**src/rtl/mem_port_arbiter.sv**
```systemverilog
// ---------------------------------------------------------------------------
// mem_port_arbiter
//
// Shares one single-cycle memory port between two requesters:
//   m0 = CPU data port, m1 = loader.
// Each access takes three cycles (IDLE -> ACCESS -> RESP). Requests are only
// sampled in IDLE. The winner's command is latched on that edge, presented to
// memory during ACCESS, and acknowledged with a one-cycle pulse in RESP.
//
// Parameters:
//   ADDR_W     address width (requesters and memory port)
//   DATA_W     data width (requesters and memory port)
//   FIXED_PRIO 0 = round-robin on ties, 1 = m1 always wins ties
//
// Ports:
//   clk, rst_n                   clock, asynchronous active-low reset
//   mK_req/we/addr/wdata         requester K command (K = 0, 1), held until ack
//   mK_ack                       one-cycle completion pulse to requester K
//   mK_rdata                     read result for requester K, valid with ack
//   mem_addr/mem_wdata/mem_we    shared memory port command
//   mem_rdata                    shared memory port read data (same cycle)
//   busy                         high whenever the arbiter is not idle
//
// Optional feature (macro ARB_STATS_EN):
//   stat_grant0/stat_grant1      16-bit saturating per-requester ack counters
// ---------------------------------------------------------------------------
module mem_port_arbiter #(
    parameter int ADDR_W     = 32,
    parameter int DATA_W     = 32,
    parameter int FIXED_PRIO = 0
) (
    input  logic              clk,
    input  logic              rst_n,
    input  logic              m0_req,
    input  logic              m0_we,
    input  logic [ADDR_W-1:0] m0_addr,
    input  logic [DATA_W-1:0] m0_wdata,
    output logic              m0_ack,
    output logic [DATA_W-1:0] m0_rdata,
    input  logic              m1_req,
    input  logic              m1_we,
    input  logic [ADDR_W-1:0] m1_addr,
    input  logic [DATA_W-1:0] m1_wdata,
    output logic              m1_ack,
    output logic [DATA_W-1:0] m1_rdata,
    output logic [ADDR_W-1:0] mem_addr,
    output logic [DATA_W-1:0] mem_wdata,
    output logic              mem_we,
    input  logic [DATA_W-1:0] mem_rdata,
    output logic              busy
`ifdef ARB_STATS_EN
    ,
    output logic [15:0]       stat_grant0,
    output logic [15:0]       stat_grant1
`endif
);

    typedef enum logic [1:0] {
        IDLE   = 2'd0,
        ACCESS = 2'd1,
        RESP   = 2'd2
    } state_t;

    state_t              r_state;
    logic                r_last_grant;   // requester granted most recently
    logic                r_grant;        // winner of the in-flight access
    logic                r_we;
    logic [ADDR_W-1:0]   r_addr;
    logic [DATA_W-1:0]   r_wdata;
    logic                r_mem_we;
    logic                r_m0_ack;
    logic                r_m1_ack;
    logic [DATA_W-1:0]   r_m0_rdata;
    logic [DATA_W-1:0]   r_m1_rdata;
    logic                r_busy;

    logic                w_any_req;
    logic                w_grant1;
    logic                w_sel_we;
    logic [ADDR_W-1:0]   w_sel_addr;
    logic [DATA_W-1:0]   w_sel_wdata;
    logic [DATA_W-1:0]   w_rd_result;

    // Winner selection. On a tie, round-robin hands the grant to whoever did
    // not win last; last_grant resets to 1 so m0 wins the first tie.
    always_comb begin
        w_any_req = m0_req | m1_req;
        if (m0_req && m1_req) begin
            w_grant1 = (FIXED_PRIO != 0) ? 1'b1 : ~r_last_grant;
        end else begin
            w_grant1 = m1_req;
        end
        w_sel_we    = w_grant1 ? m1_we    : m0_we;
        w_sel_addr  = w_grant1 ? m1_addr  : m0_addr;
        w_sel_wdata = w_grant1 ? m1_wdata : m0_wdata;
        w_rd_result = r_we ? '0 : mem_rdata;
    end

    // Arbiter FSM with all outputs registered. The command latch is only
    // loaded on IDLE->ACCESS, so requester input changes afterwards cannot
    // disturb the in-flight access and the memory port holds its last value.
    always_ff @(posedge clk or negedge rst_n) begin
        if (!rst_n) begin
            r_state      <= IDLE;
            r_last_grant <= 1'b1;
            r_grant      <= 1'b0;
            r_we         <= 1'b0;
            r_addr       <= '0;
            r_wdata      <= '0;
            r_mem_we     <= 1'b0;
            r_m0_ack     <= 1'b0;
            r_m1_ack     <= 1'b0;
            r_m0_rdata   <= '0;
            r_m1_rdata   <= '0;
            r_busy       <= 1'b0;
        end else begin
            case (r_state)
                IDLE: begin
                    if (w_any_req) begin
                        r_state      <= ACCESS;
                        r_grant      <= w_grant1;
                        r_last_grant <= w_grant1;
                        r_we         <= w_sel_we;
                        r_addr       <= w_sel_addr;
                        r_wdata      <= w_sel_wdata;
                        r_mem_we     <= w_sel_we;
                        r_busy       <= 1'b1;
                    end
                end
                ACCESS: begin
                    // Memory returns read data within the ACCESS cycle; capture
                    // it for the winner only, writes return zero.
                    r_state  <= RESP;
                    r_mem_we <= 1'b0;
                    if (r_grant) begin
                        r_m1_rdata <= w_rd_result;
                        r_m1_ack   <= 1'b1;
                    end else begin
                        r_m0_rdata <= w_rd_result;
                        r_m0_ack   <= 1'b1;
                    end
                end
                RESP: begin
                    r_state  <= IDLE;
                    r_m0_ack <= 1'b0;
                    r_m1_ack <= 1'b0;
                    r_busy   <= 1'b0;
                end
                default: begin
                    r_state  <= IDLE;
                    r_mem_we <= 1'b0;
                    r_m0_ack <= 1'b0;
                    r_m1_ack <= 1'b0;
                    r_busy   <= 1'b0;
                end
            endcase
        end
    end

    assign mem_addr  = r_addr;
    assign mem_wdata = r_wdata;
    assign mem_we    = r_mem_we;
    assign m0_ack    = r_m0_ack;
    assign m1_ack    = r_m1_ack;
    assign m0_rdata  = r_m0_rdata;
    assign m1_rdata  = r_m1_rdata;
    assign busy      = r_busy;

`ifdef ARB_STATS_EN
    logic [15:0] r_stat0;
    logic [15:0] r_stat1;

    // Ack pulses last exactly one cycle, so counting them counts transactions.
    always_ff @(posedge clk or negedge rst_n) begin
        if (!rst_n) begin
            r_stat0 <= '0;
            r_stat1 <= '0;
        end else begin
            if (r_m0_ack && (r_stat0 != 16'hFFFF)) begin
                r_stat0 <= r_stat0 + 16'd1;
            end
            if (r_m1_ack && (r_stat1 != 16'hFFFF)) begin
                r_stat1 <= r_stat1 + 16'd1;
            end
        end
    end

    assign stat_grant0 = r_stat0;
    assign stat_grant1 = r_stat1;
`endif

endmodule

```
**config.mk**
```make
export PLATFORM = ihp-sg13g2
export DESIGN_NAME = mem_port_arbiter
export DESIGN_NICKNAME = d
export VERILOG_FILES = /design/src/rtl/mem_port_arbiter.sv
export SDC_FILE = /design/constraint.sdc
export NUM_CORES = 1
export LEC_CHECK = 0
export BUFFER_PORTS_ARGS = -buffer_cell sg13g2_buf_4
export CORE_ASPECT_RATIO = 0.75
export CORE_MARGIN = 17
export CORE_UTILIZATION = 45
export DETAILED_ROUTE_END_ITERATION = 6
export MAX_ROUTING_LAYER = Metal4
export PLACE_DENSITY = 0.84
export SYNTH_ARGS = -nofsm -noshare
export SYNTH_HDL_FRONTEND = slang
export SYNTH_SLANG_ARGS = --single-unit
```
**constraint.sdc**
```tcl
create_clock -name clk -period 1.19 [get_ports clk]
set_input_delay 0 -clock clk [delete_from_list [all_inputs] [get_ports clk]]
set_output_delay 0 -clock clk [all_outputs]
set_load 0.02 [all_outputs]
```
# ---- Yosys cells after proc, flatten, opt, wreduce, memory -nomap -nowiden
# Index checks and enable logic that the tools add are counted.
dict set report totals {
  out_inout_bits 132
  register_bits 137
  input_bits 166
}
dict set report classes {
  reduce_logical 9
  n_eq_ne 5
  bitwise 6
  mux 15
}
# cell n
set ops {}
lappend ops {{$mux 32} 3}
lappend ops {{$reduce_and 2->1} 7}
lappend ops {{$pmux 1 s2} 4}
lappend ops {{$mux 1} 6}
lappend ops {{$ne 2x2->1 const B} 3}
lappend ops {{$not 1->1} 5}
lappend ops {{$pmux 2 s2} 1}
lappend ops {{$eq 2x1->1 const B} 1}
lappend ops {{$eq 2x2->1 const B} 1}
lappend ops {{$logic_not 2->1} 1}
lappend ops {{$mux 2} 1}
lappend ops {{$logic_and 1x1->1} 1}
lappend ops {{$or 1x1->1} 1}

# ---- Longest topological paths before layout
dict set report logic_depth {
  ltp_word 5
  ltp_mapped 7
}

# ---- Least setup slack after synthesis
# No wires, ideal clock.
dict set report synth_path {
  path_type {reg-to-reg}
  startpoint {register r_state[1]}
  endpoint {register r_addr[13] (netlist: mem_addr[13])}
  arrival_time_ps 743
  path_slack_ps 320
  stages_incl_launch_ff 8
  path_buffers 4
  setup_ps 127
  required_ps 1063
  cell_sequence {dfrbpq_1 buf_8 or2_1 buf_4 buf_16 buf_16 o21ai_1 nand3_1}
}
dict set report synth_between {
  elab_chain_len 2
}
# item line
set synth_lines {}
lappend synth_lines {{from (decl)} 64} ;# state_t r_state;
lappend synth_lines {{from (signal assigned)} 104} ;# r_state <= IDLE;
lappend synth_lines {{from (signal assigned)} 120} ;# r_state <= ACCESS;
lappend synth_lines {{from (signal assigned)} 133} ;# r_state <= RESP;
lappend synth_lines {{$logic_not 2->1} 117} ;# case (r_state)
lappend synth_lines {{$reduce_and 2->1 (no source line)} n/a}
lappend synth_lines {{to (signal assigned)} 124} ;# r_addr <= w_sel_addr;
lappend synth_lines {{to (decl)} 68} ;# logic [ADDR_W-1:0] r_addr;
# No other way between the ends.
# A chain may end at the register's enable or synchronous reset.

# ---- Worst setup path after layout
dict set report layout_path {
  startpoint {register r_state[1]}
  endpoint {register r_addr[8] (netlist: mem_addr[8])}
}
# The elaborated chain is that of the path after synthesis.

==> impl_metrics.json <==
{
  "status": "finished with violations",
  "violations": "max-fanout violations",
  "initial_utilization_pct": 45.9,
  "dr.pass1.iters": 5,
  "grt_overflow": 0,
  "h-tree-depth": 5,
  "total_power_uw": 25300,
  "drv_fanout": 1,
  "crit_type": "reg2reg",
  "comb_power_share_pct": 36.5,
  "dp_cells": 955,
  "drt-total-wl_mm": 43.9,
  "drtIter0Drc": 816,
  "vias": 7748,
  "grt_pass1_vias": 7896,
  "worstMarginPinSlew_ns": 0.258,
  "grt_pass1_wl_mm": 65.0,
  "syn-mean-instance-area_um2": 20.6,
  "vias_per_cell": 6.58,
  "die_area_um2": 39400,
  "nNetsFinal": 1337,
  "n_fill_cell": 860,
  "rr_endpoint": "mem_addr[8]",
  "r2r_slack_ns": 0.11,
  "hold_path.class": "in2reg",
  "ant_nets": 0,
  "gp_congestion": 0.760,
  "hold_viol_final": 0,
  "num_rows": 37,
  "fin_skew_ns": 0.0115,
  "clkPwrFrac_pct": 23.1,
  "synth.distinct_cells": 21,
  "fin_cells": 1178,
  "max_slew_margin_pct": 89.7,
  "regArea_um2": 6710,
  "r2r_start": "r_state[1]",
  "hold_ws_ns": 0.214,
  "setup_tns_ns": 0,
  "antenna_found_initial": 0,
  "clk_pin_slew_ns": 0.02,
  "power.density_nw_per_um2": 1220,
  "root_buffer": "buf_8",
  "multiInputGateArea_um2": 4250,
  "endpoint_kind": "register",
  "grtUsageTotal_pct": 20.3,
  "vdd_drop_max_mv": 13.4,
  "cts.path.max_buffers": 3,
  "grt_max_degree": 17,
  "p_sw_uw": 7560,
  "cp-start-kind": "register",
  "p_leak_uw": 0.627,
  "syn-num-nets": 757,
  "die-width_um": 224,
  "dp_hpwl_mm": 26.8,
  "ys_ff_latch": 137,
  "n_antenna_cell": 0,
  "cts_inserted_buffers": 49,
  "clock_latency_ns": 0.37,
  "cp_max_fo": 8,
  "wl_per_cell_um": 37.3,
  "ios": 298,
  "numPortBuffers": 297,
  "cap_violations": 0,
  "ys_seq_area_share_pct": 55.2,
  "cts_sinks": 137,
  "dieHeight_um": 176,
  "cts_tree": "done",
  "fmax_ghz": 0.923,
  "internal_power_uw": 17800,
  "rr_worst_depth": 6,
  "syn_area_um2": 12200,
  "wl_metal3_mm": 17.1,
  "swShare_pct": 29.8,
  "routed-wl-metal4_mm": 3.38,
  "hold_depth": 4,
  "arrival_ns": 1.31,
  "finalMaxSlewViolations": 0,
  "drive_gt1_share_pct": 33.2,
  "crit_end": "mem_addr[8]",
  "layout_min_cycle_time_ns": 1.08,
  "area_growth_pct": 71.2,
  "post-cts-setup-buffer-count": 0,
  "finalSetupViolations": 0,
  "crit_required_ns": 1.42,
  "grt_setup_unrepaired": "no",
  "drc": 0,
  "cp-startpoint": "r_state[1]",
  "pwr-share-seq_pct": 40.4,
  "period_share_pct": 91.1,
  "tap_cells": 0,
  "wl_metal2_mm": 23.4,
  "core_area_um2": 26500,
  "yosys_warnings": 1,
  "netlist_instances": 591,
  "fin_util_pct": 78.7
}
kinds of logic after synthesis:
family | count (synthesis) | synth area share, %
AOI/OAI and AO/OA | 70 | 5.26
muxes | 64 | 9.56
DFF | 137 | 55.2
and+or+nand+nor | 242 | 20.2
buffers and inverters | 78 | 9.80
cell usage in the layout (no fill, tap or decap), types with 21 or more instances in the layout:
cell type | Yosys | final
o21ai_1 | 68 | 68
nand3_1 | 66 | 66
buf_1 | 19 | 103
nor2b_1 | 33 | 33
dfrbpq_1 | 137 | 137
buf_8 | 20 | 42
buf_4 | 5 | 304
mux2_1 | 64 | 64
dlygate4sd3_1 | 0 | 165
nand4_1 | 130 | 130
buf_2 | 23 | 21
stage by stage:
step	area (µm²)	setup slack (ns)
after floorplan	12200	0.320
after global placement	16500	0.118
after detailed placement	16500	0.0713
after CTS	20800	0.0581
after global routing	20800	0.00218
final	20800	0.106
power groups by stage:
stage | Sequential (µW) | Combinational (µW) | Clock, µW
final | 10200 | 9260 | 5850
after global routing | 10400 | 9820 | 6050
after CTS | 10100 | 8950 | 5740
after detailed placement | 10100 | 8470 | 0
after global placement | 10100 | 8260 | 0
after floorplan | 11000 | 4320 | 0
critical path, stage by stage (launching register included):
cell,delay (ns)
dfrbpq_1,0.21
nor2_2,0.09
buf_8,0.11
buf_8,0.09
buf_1,0.14
nand4_1,0.21
nand3_1,0.10
synth_stat cells, drive strengths merged:
master,number,area [µm²]
mux2,64,1160
inv,5,27.2
nor2b,34,312
nand3,66,599
nand2b,4,47.2
a22oi,2,21.7
and2,3,27.2
nand4,130,1420
o21ai,68,617
nor2,2,21.8
buf,73,1160
nand2,2,18.1
dfrbpq,137,6710
or2,1,9.07
routing by layer:
layer,part of all wire [%],track usage (%),vias to the layer above
Metal5,0,-,-
Metal4,7.7,1.54,0
Metal3,39,20.0,441
Metal2,53,39.6,3807
Metal1,-,-,3500
final cells by class:
type / count / area share (%)
Timing Repair Buffer: 602 / 39.7
Clock buffer: 49 / 7.23
Multi-Input combinational cell: 376 / 20.5
Sequential cell: 137 / 32.3
Clock inverter: 9 / 0.235
Inverter: 5 / 0.131
flip-flops by register name, summed over array words and instances (netlist names):
signal / count
mem_addr: 32
m1_ack: 1
mem_wdata: 32
mem_we: 1
r_grant: 1
m1_rdata: 32
r_we: 1
r_last_grant: 1
busy: 1
r_state: 2
m0_rdata: 32
m0_ack: 1
repair_timing:
item | 4_1_cts | 5_1_grt
hold buffers | 165 | 0
hold endpoints to repair | 138 | 0
gates resized for setup | 0 | 3
setup endpoints to repair | 0 | 14
worst min-delay path by stage:
stage	endpoint	startpoint	slack, ns
floorplan	busy	rst_n	0.1
global placement	mem_addr[22]	m1_addr[22]	0.19
detailed placement	mem_addr[15]	m1_addr[15]	0.19
CTS	mem_addr[20]	m1_addr[20]	0.19
global route	mem_addr[25]	m1_addr[25]	0.20
finish	mem_wdata[10]	m1_wdata[10]	0.21
Note: power is estimated with default switching activity, not from simulation.
